File: config.mk
export PLATFORM = ihp-sg13g2
export DESIGN_NAME = mips_fetch_stage
export DESIGN_NICKNAME = d
export VERILOG_FILES = /design/src/rtl/mips_fetch_stage.sv
export SDC_FILE = /design/constraint.sdc
export NUM_CORES = 1
export LEC_CHECK = 0
export BUFFER_PORTS_ARGS = -buffer_cell sg13g2_buf_4
export CORE_MARGIN = 17
export CORE_UTILIZATION = 44
export DETAILED_ROUTE_END_ITERATION = 10
export HOLD_SLACK_MARGIN = 0.12
export PLACE_DENSITY = 0.72
export SLEW_MARGIN = 20
export SYNTH_ARGS = -nofsm -noshare
export SYNTH_HDL_FRONTEND = slang
export SYNTH_SLANG_ARGS = --single-unit
File: constraint.sdc
create_clock -name clk -period 1.4 [get_ports clk]
set_input_delay 0.21 -clock clk [delete_from_list [all_inputs] [get_ports clk]]
set_output_delay 0.21 -clock clk [all_outputs]
set_load 0.03 [all_outputs]
File: src/rtl/mips_fetch_stage.sv
// Mini-MIPS instruction fetch stage: PC, single-outstanding imem handshake, skid buffer, IF/ID register.
// Optional FETCH_PERF_CNT_EN adds fetch/stall performance counters.
module mips_fetch_stage #(
   parameter logic [31:0] RESET_PC = 32'h0000_0000,
   parameter int unsigned PC_STEP  = 4
) (
   input  logic        clk,
   input  logic        rst,
   output logic        imem_req,
   output logic [31:0] imem_addr,
   input  logic        imem_ready,
   input  logic        imem_rvalid,
   input  logic [31:0] imem_rdata,
   input  logic        stall,
   input  logic        redirect_valid,
   input  logic [31:0] redirect_pc,
   input  logic        flush,
`ifdef FETCH_PERF_CNT_EN
   output logic [31:0] perf_fetch_cnt,
   output logic [31:0] perf_stall_cnt,
`endif
   output logic        id_valid,
   output logic [31:0] id_pc,
   output logic [31:0] id_pc_plus4,
   output logic [31:0] id_instr,
   output logic [5:0]  id_opcode,
   output logic [4:0]  id_rs,
   output logic [4:0]  id_rt,
   output logic [4:0]  id_rd,
   output logic [4:0]  id_shamt,
   output logic [5:0]  id_funct,
   output logic [15:0] id_imm16,
   output logic [25:0] id_jtarget
);

   localparam int unsigned XLEN = 32;
   localparam logic [XLEN-1:0] STEP = XLEN'(PC_STEP);

   typedef enum logic [1:0] {S_REQ, S_WAIT, S_HOLD} state_t;

   state_t          state;
   logic [XLEN-1:0] pc;
   logic [XLEN-1:0] fetch_pc;
   logic [XLEN-1:0] skid_instr;
   logic [XLEN-1:0] skid_pc;
   logic            kill;
   logic            handshake;

   // Request is suppressed while decode stalls so no response can outrun the skid.
   assign imem_req  = (state == S_REQ) && !stall && !rst;
   assign imem_addr = pc;
   assign handshake = imem_req && imem_ready;

   always_ff @(posedge clk) begin
      if (rst) begin
         state      <= S_REQ;
         pc         <= RESET_PC;
         fetch_pc   <= '0;
         skid_instr <= '0;
         skid_pc    <= '0;
         kill       <= 1'b0;
         id_valid   <= 1'b0;
         id_instr   <= '0;
         id_pc      <= '0;
      end else if (redirect_valid) begin
         pc       <= {redirect_pc[XLEN-1:2], 2'b00};
         id_valid <= 1'b0;
         case (state)
            S_REQ: begin
               // Fetch accepted alongside a redirect is already on the wrong path.
               if (handshake) begin
                  fetch_pc <= pc;
                  kill     <= 1'b1;
                  state    <= S_WAIT;
               end
            end
            S_WAIT: begin
               if (imem_rvalid) begin
                  kill  <= 1'b0;
                  state <= S_REQ;
               end else begin
                  kill <= 1'b1;
               end
            end
            default: state <= S_REQ;
         endcase
      end else begin
         case (state)
            S_REQ: begin
               if (handshake) begin
                  fetch_pc <= pc;
                  pc       <= pc + STEP;
                  state    <= S_WAIT;
               end
               if (!stall) id_valid <= 1'b0;
            end
            S_WAIT: begin
               if (imem_rvalid) begin
                  kill  <= 1'b0;
                  state <= S_REQ;
                  if (kill || flush) begin
                     if (!stall) id_valid <= 1'b0;
                  end else if (!stall) begin
                     id_valid <= 1'b1;
                     id_instr <= imem_rdata;
                     id_pc    <= fetch_pc;
                  end else begin
                     skid_instr <= imem_rdata;
                     skid_pc    <= fetch_pc;
                     state      <= S_HOLD;
                  end
               end else if (!stall) begin
                  id_valid <= 1'b0;
               end
            end
            default: begin
               if (flush) begin
                  state <= S_REQ;
               end else if (!stall) begin
                  id_valid <= 1'b1;
                  id_instr <= skid_instr;
                  id_pc    <= skid_pc;
                  state    <= S_REQ;
               end
            end
         endcase
         if (flush) id_valid <= 1'b0;
      end
   end

   assign id_pc_plus4 = id_pc + 32'd4;
   assign id_opcode   = id_instr[31:26];
   assign id_rs       = id_instr[25:21];
   assign id_rt       = id_instr[20:16];
   assign id_rd       = id_instr[15:11];
   assign id_shamt    = id_instr[10:6];
   assign id_funct    = id_instr[5:0];
   assign id_imm16    = id_instr[15:0];
   assign id_jtarget  = id_instr[25:0];

`ifdef FETCH_PERF_CNT_EN
   logic load_rsp_c;
   logic load_skid_c;

   assign load_rsp_c  = (state == S_WAIT) && imem_rvalid && !kill && !flush && !redirect_valid && !stall;
   assign load_skid_c = (state == S_HOLD) && !flush && !redirect_valid && !stall;

   // Counters wrap naturally at 2^32.
   always_ff @(posedge clk) begin
      if (rst) begin
         perf_fetch_cnt <= '0;
         perf_stall_cnt <= '0;
      end else begin
         if (load_rsp_c || load_skid_c) perf_fetch_cnt <= perf_fetch_cnt + 32'd1;
         if (stall && id_valid)         perf_stall_cnt <= perf_stall_cnt + 32'd1;
      end
   end
`endif

endmodule

==> results.py, run 1 <==
metrics = {
    "layout": {
        "fin_cells": 1760,
        "final_util_pct": 66.04,
        "layout-drive-gt1-share_pct": 23.64,
        "syn2layout_area_growth_pct": 48.10,
        "final_common_cell": "buf_4",
        "final_area_um2": 26740,
        "n_antenna_cell": 0,
        "final_cell_mix": "271 x buf_4, 209 x nand2_1, 188 x tiehi",
        "fillers": 1984,
        "nNetsFinal": 1827,
    },
    "global_route": {
        "grt_pass1_wl_mm": 63.51,
        "overflow": 0,
        "antenna_found_initial": 0,
        "grt.total_usage_pct": 9.615,
        "grt_pass1_vias": 9349,
        "grt_max_degree": 17,
    },
    "worst_setup_path": {
        "cp_max_fo": 4,
        "start_kind": "flip-flop",
        "path_cells": "and3_1 -> buf_2 -> nand4_1 -> nor4_2 -> buf_8 -> nand3_1 -> xnor2_1 -> buf_4",
        "end_kind": "primary output",
        "path_buf_inv": 3,
        "slowest_stage": "nor4_2",
        "crit_arrival_ns": 1.66,
        "r2r_end": "skid_instr[1]",
        "path_class": "reg2out",
        "r2r_slack_ns": 0.10,
        "path_delay_family": "simple AND/OR/NAND/NOR gates",
        "required_ns": 1.19,
        "critPathMaxStageDelay_ns": 0.23,
        "r2r-start": "state[0]",
        "r2r_cells": 8,
    },
    "sta": {
        "setup_viol_count_final": 26,
        "period_share_pct": 133.6,
        "layout_setup_ws_ns": -0.4698,
        "slew_viol_final": 0,
        "slew_headroom_pct": 91.15,
        "worstMarginPinSlew_ns": 0.2219,
        "max_freq_mhz": 534.8,
        "fanout_violations": 1,
        "min_period_ns": 1.870,
        "clock_skew_ns": 0.02122,
        "finalHoldViolations": 0,
        "rsz0062_at_grt": "true",
    },
    "clock_network": {
        "clk_latency_ns": 0.39,
        "cts_max_level": 5,
        "cts-root-buf": "buf_8",
        "clk_path_buf_depth": 3,
        "cts_buffers": 49,
        "clock_sinks": 188,
        "clk_pin_slew_ns": 0.03,
        "cts_tree": "done",
    },
    "yosys": {
        "synth.distinct_cells": 30,
        "ys_ff_latch": 188,
        "syn_area_um2": 18050,
        "yosysSeqAreaShare_pct": 51.02,
        "syn_avg_cell_area_um2": 15.78,
        "syn_inst": 1144,
        "synth_warnings": 1,
    },
    "pwr": {
        "p_per_area_nw_per_um2": 499.0,
        "power_leakage_nw": 1073,
        "vdd_drop_max_mv": 12.71,
    },
    "floorplanning": {
        "die_w_um": 236.6,
        "die_area_um2": 55960,
        "die_height_um": 236.6,
        "core.rowCount": 53,
        "coreArea_um2": 40480,
        "ios": 275,
        "tap_cells": 0,
        "initial_core_util_pct": 44.59,
    },
    "placed_design": {
        "gp_congestion": 0.5461,
        "port_buffers": 266,
        "placed_area_um2": 23630,
        "dp_hpwl_mm": 32.07,
        "dp.cells": 1620,
        "dp_slack_ns": -0.1250,
    },
    "outcome": {
        "violations": "fanout limit, setup timing",
        "status": "finished, violations left",
    },
    "drt": {
        "wl_mm": 41.51,
        "drt-pass1-iter-count": 5,
        "route.detailed.drc": 0,
        "wl_per_cell_um": 23.58,
        "ant_nets": 0,
        "initialDrtViolationCount": 367,
        "vias": 9017,
        "vias_per_cell": 5.123,
    },
    "worst_hold_path": {
        "hold_path.class": "in2reg",
        "hold_end": "fetch_pc[18]",
        "worstHoldStart": "rst",
        "hold_depth": 3,
    },
    "run": {
        "drv_cap": 0,
    },
}
-- cell families (layout without fill, tap and decap cells) --
kind of cell | after synthesis | after routing | share of synthesized area, %
muxes | 62 | 62 | 6.231
other | 2 | 194 | 0.08040
and+or+nand+nor | 505 | 505 | 23.12
buffers and inverters | 180 | 604 | 7.347
xor gates and xnor gates | 59 | 59 | 4.744
DFF | 188 | 188 | 51.02
AOI/OAI and AO/OA | 148 | 148 | 7.467
-- timing repair --
| action | 4_1_cts | 5_1_grt |
|---|---|---|
| setup buffers | 17 | 8 |
| endpoints found under the hold margin | 95 | 0 |
| gates resized for setup | 24 | 34 |
| pin swaps | 20 | 16 |
| hold buffers | 70 | 0 |
| endpoints found under the setup margin | 26 | 89 |
| gates cloned | 0 | 0 |
-- state kept, by name, summed over array words and instances (netlist names) --
name / flops
state: 2
id_pc: 30
skid_instr: 32
id_instr: 32
skid_pc: 30
id_valid: 1
imem_addr: 30
kill: 1
fetch_pc: 30
-- cell usage after synthesis --
cell type	n	area, um^2
nand2_1	217	1575
dfrbpq_1	188	9210
buf_1	159	1154
nor2_1	134	972.5
a21oi_1	118	1070
nor3_1	73	662.3
mux2_1	62	1125
xnor2_1	44	638.7
o21ai_1	29	263.1
nand3_1	19	172.4
xor2_1	15	217.7
nand4_1	14	152.4
inv_1	12	65.32
and2_1	10	90.72
and3_1	9	114.3
nor4_2	9	196.0
and4_1	5	72.58
buf_2	5	45.36
or2_1	4	36.29
buf_4	3	43.55
nor2b_1	3	27.22
nor4_1	3	32.66
or3_1	2	25.40
a221oi_1	1	14.52
inv_8	1	18.14
nand3b_1	1	12.70
nor3_2	1	16.33
or4_1	1	14.52
tiehi	1	7.258
tielo	1	7.258
-- power by group --
part	internal [W]	switching, W	total (W)
logic	0.000403	0.000416	0.000819
clock network	0.00342	0.00168	0.00510
registers	0.00737	0.0000528	0.00743
total	0.0112	0.00215	0.0133
-- metal layers --
layer	track usage [%]	routed length, um	up-vias
Metal4	0.03882	692	0
Metal2	23.33	21570	3999
Metal5	0	0	-
Metal1	-	-	4901
Metal3	15.83	19240	117
-- layout make-up --
cell class / count / area [um^2] / share of cell area, %
Multi-Input combinational cell: 774 / 7561 / 28.28
Clock buffer: 51 / 1519 / 5.680
Inverter: 13 / 83.46 / 0.3122
Clock inverter: 4 / 21.77 / 0.08143
Tie cell: 194 / 1408 / 5.266
Timing Repair Buffer: 536 / 6918 / 25.88
Sequential cell: 188 / 9226 / 34.51
-- metrics by stage --
step / power, W / hold WS (ns) / TNS, ns
2_1_floorplan: 0.007838 / 0.2773 / -0.1705
3_3_place_gp: 0.008152 / 0.2845 / -0.2184
3_5_place_dp: 0.008159 / 0.2890 / -0.3376
4_1_cts: 0.01339 / 0.1209 / -9.201
5_1_grt: 0.01373 / 0.1263 / -12.39
6_report: 0.01334 / 0.1308 / -9.445
-- worst max path at each step --
stage                     startpoint              end  depth (start not counted)
after floorplan            id_pc[12]  id_pc_plus4[31]                          6
after global placement     id_pc[13]  id_pc_plus4[27]                          8
after detailed placement   id_pc[12]  id_pc_plus4[27]                          8
after CTS                   id_pc[4]  id_pc_plus4[27]                          8
after global routing        id_pc[5]  id_pc_plus4[24]                          9
final                      id_pc[13]  id_pc_plus4[27]                          8
-- worst min-delay path, delay by kind of cell --
family,cells,cell delay [ns]
buf+inv,2,0.21
compound gates,1,0.04
No activity file was read; power rests on OpenSTA's default activity.
==> run 2: changes to the inputs <==
--- a/config.mk
+++ b/config.mk
@@ -5,6 +5,7 @@
 export SDC_FILE = /design/constraint.sdc
 export NUM_CORES = 1
 export LEC_CHECK = 0
+export ABC_AREA = 1
 export BUFFER_PORTS_ARGS = -buffer_cell sg13g2_buf_4
 export CORE_MARGIN = 17
 export CORE_UTILIZATION = 44
==> results.py, run 2 <==
metrics = {
    "outcome": {
        "status": "finished, violations left",
        "violations": "fanout limit, setup timing",
    },
    "worst_setup_path": {
        "critPathMaxStageDelay_ns": 0.18,
        "path_cells": "nand2_2 -> nor2b_2 -> nand2_2 -> nor2b_2 -> nand4_1 -> nor3_2 -> nand4_1 -> nor3_2 -> nand4_1 -> nor3_2 -> nand4_1 -> nor3_2 -> buf_8 -> nand2_2 -> xnor2_1 -> buf_4",
        "required_ns": 1.19,
        "cp_max_fo": 6,
        "slowest_stage": "dfrbpq_2",
        "path_class": "reg2out",
        "crit_arrival_ns": 2.38,
        "startpoint": "id_pc[3]",
        "r2r-start": "imem_addr[3]",
        "start_kind": "flip-flop",
        "end_kind": "primary output",
    },
    "layout": {
        "layout-drive-gt1-share_pct": 23.50,
        "syn2layout_area_growth_pct": 51.71,
        "final_common_cell": "buf_4",
        "final_area_um2": 26280,
        "fin_cells": 1813,
        "reg_top3": "id_instr (32), skid_instr (32)",
        "final_cell_mix": "275 x buf_4, 250 x a21oi_1, 188 x tiehi",
        "nNetsFinal": 1880,
        "n_antenna_cell": 0,
    },
    "sta": {
        "fanout_violations": 1,
        "min_period_ns": 2.594,
        "worstMarginPinSlew_ns": 0.2017,
        "clock_skew_ns": 0.006571,
        "setup_viol_count_final": 39,
        "max_freq_mhz": 385.5,
        "hold_ws_ns": 0.1478,
        "finalHoldViolations": 0,
        "period_share_pct": 185.3,
        "rsz0062_at_grt": "true",
        "slew_headroom_pct": 91.96,
        "slew_viol_final": 0,
        "layout_setup_ws_ns": -1.194,
    },
    "worst_hold_path": {
        "worstHoldStart": "imem_rvalid",
        "hold_path.class": "in2reg",
    },
    "yosys": {
        "syn_area_um2": 17320,
        "synth.distinct_cells": 25,
        "syn_inst": 1154,
        "synthFlopType": "dfrbpq_1",
        "yosys-top-cells-area": "dfrbpq_1 53%, a21oi_1 13%, o21ai_1 8.6%",
        "synth_top_area_cell": "dfrbpq_1",
        "yosysMostFrequentCell": "a21oi_1",
        "ys_ff_latch": 188,
        "syn_avg_cell_area_um2": 15.01,
        "synth_common_cells": "251 x a21oi_1, 188 x dfrbpq_1, 165 x buf_1, 165 x o21ai_1, 119 x inv_1",
        "synth_top_area_share_pct": 53.18,
        "yosysSeqAreaShare_pct": 53.18,
        "synth_warnings": 1,
    },
    "floorplanning": {
        "die_area_um2": 54010,
        "initial_core_util_pct": 45.43,
        "core.rowCount": 51,
        "coreArea_um2": 38120,
        "tap_cells": 0,
        "die_height_um": 232.4,
        "die_w_um": 232.4,
        "ios": 275,
    },
    "drt": {
        "vias": 9322,
        "wl_mm": 41.67,
        "wl_per_cell_um": 22.98,
        "route.detailed.drc": 0,
        "vias_per_cell": 5.142,
        "ant_nets": 0,
        "initialDrtViolationCount": 560,
        "drt-pass1-iter-count": 4,
    },
    "clock_network": {
        "cts-root-buf": "buf_8",
        "clock_sinks": 188,
        "clk_pin_slew_ns": 0.03,
        "cts_tree": "done",
        "cts_max_level": 5,
        "clk_path_buf_depth": 3,
        "clk_latency_ns": 0.37,
        "cts_buffers": 49,
    },
    "global_route": {
        "grt_pass1_vias": 9560,
        "grt_max_degree": 17,
        "grt_pass1_wl_mm": 65.00,
        "overflow": 0,
        "antenna_found_initial": 0,
        "grt.total_usage_pct": 10.12,
    },
    "placed_design": {
        "gp_congestion": 0.5428,
        "placed_area_um2": 23310,
        "dp_hpwl_mm": 32.44,
        "dp_slack_ns": -0.8265,
        "dp.cells": 1672,
        "port_buffers": 266,
    },
    "pwr": {
        "totalPowerFinal_w": 0.01343,
        "power_leakage_nw": 959.7,
        "p_per_area_nw_per_um2": 511.1,
        "vdd_drop_max_mv": 13.11,
    },
    "run": {
        "drv_cap": 0,
    },
}
-- run 2: cell types whose count changed after synthesis, moves of 62 or more --
cell / previous run / this run
mux2_1: 62 / 0
nand2_1: 217 / 44
a21oi_1: 118 / 251
inv_1: 12 / 119
nor3_1: 73 / 9
o21ai_1: 29 / 165
-- run 2: area by class of cell --
class / count / area (um^2)
tie cells: 194 / 1408
inverters: 119 / 656.8
fillers: 1789 / 11850
multi-input cells: 680 / 6387
repair buffers: 577 / 7060
flip-flops and latches: 188 / 9224
clock buffers: 51 / 1519
clock inverters: 4 / 21.77
-- run 2: worst max-delay path, delay by kind of cell (launching register included) --
kind                   cells  cell delay, ns
flip-flops                 1            0.18
AND/OR/NAND/NOR           13            1.48
XOR/XNOR                   1            0.10
buffers and inverters      2            0.26
-- run 2: timing repair --
item | CTS | global route
hold endpoints to repair | 96 | 0
resized for setup | 20 | 34
hold buffers | 67 | 0
pin swaps | 12 | 19
setup endpoints to repair | 44 | 116
setup buffers | 24 | 13
cloned | 0 | 0
-- run 2: layer usage --
metal / track usage (%) / wire [um] / vias to the layer above
Metal1: - / - / 5074
Metal3: 16.22 / 18450 / 151
Metal2: 25.19 / 22490 / 4095
Metal4: 0.008051 / 719 / 2
Metal5: 0 / 4 / -
-- run 2: stage by stage --
| stage | setup TNS (ns) | utilization [%] |
|---|---|---|
| after floorplan | -17.02 | - |
| after global placement | -11.85 | 61.06 |
| after detailed placement | -13.16 | 61.14 |
| after CTS | -22.44 | 68.53 |
| after global routing | -29.17 | 68.92 |
| final | -21.59 | 68.92 |
-- run 2: worst paths after layout --
path	end	slack [ns]	cells after the start
worst max-delay path	id_pc_plus4[29]	-1.19	16
worst min-delay path	state[0]	0.15	5
worst max register to register	imem_addr[31]	-0.56	15
worst min register to register	skid_pc[19]	0.29	2
-- run 2: cells by family (layout without fill, tap and decap cells) --
logic type	Yosys count	in the layout	share of synthesized area (%)
AO/OA/AOI/OAI	442	442	23.48
AND/OR/NAND/NOR	207	207	10.00
flip-flops	188	188	53.18
other	2	194	0.08381
buffers and inverters	284	751	10.65
XOR/XNOR	31	31	2.598
-- run 2: report_power, final --
group          total (W)  internal, W  switching [W]
logic           0.000857     0.000395       0.000461
registers        0.00748      0.00741      0.0000648
clock network    0.00510      0.00341        0.00168
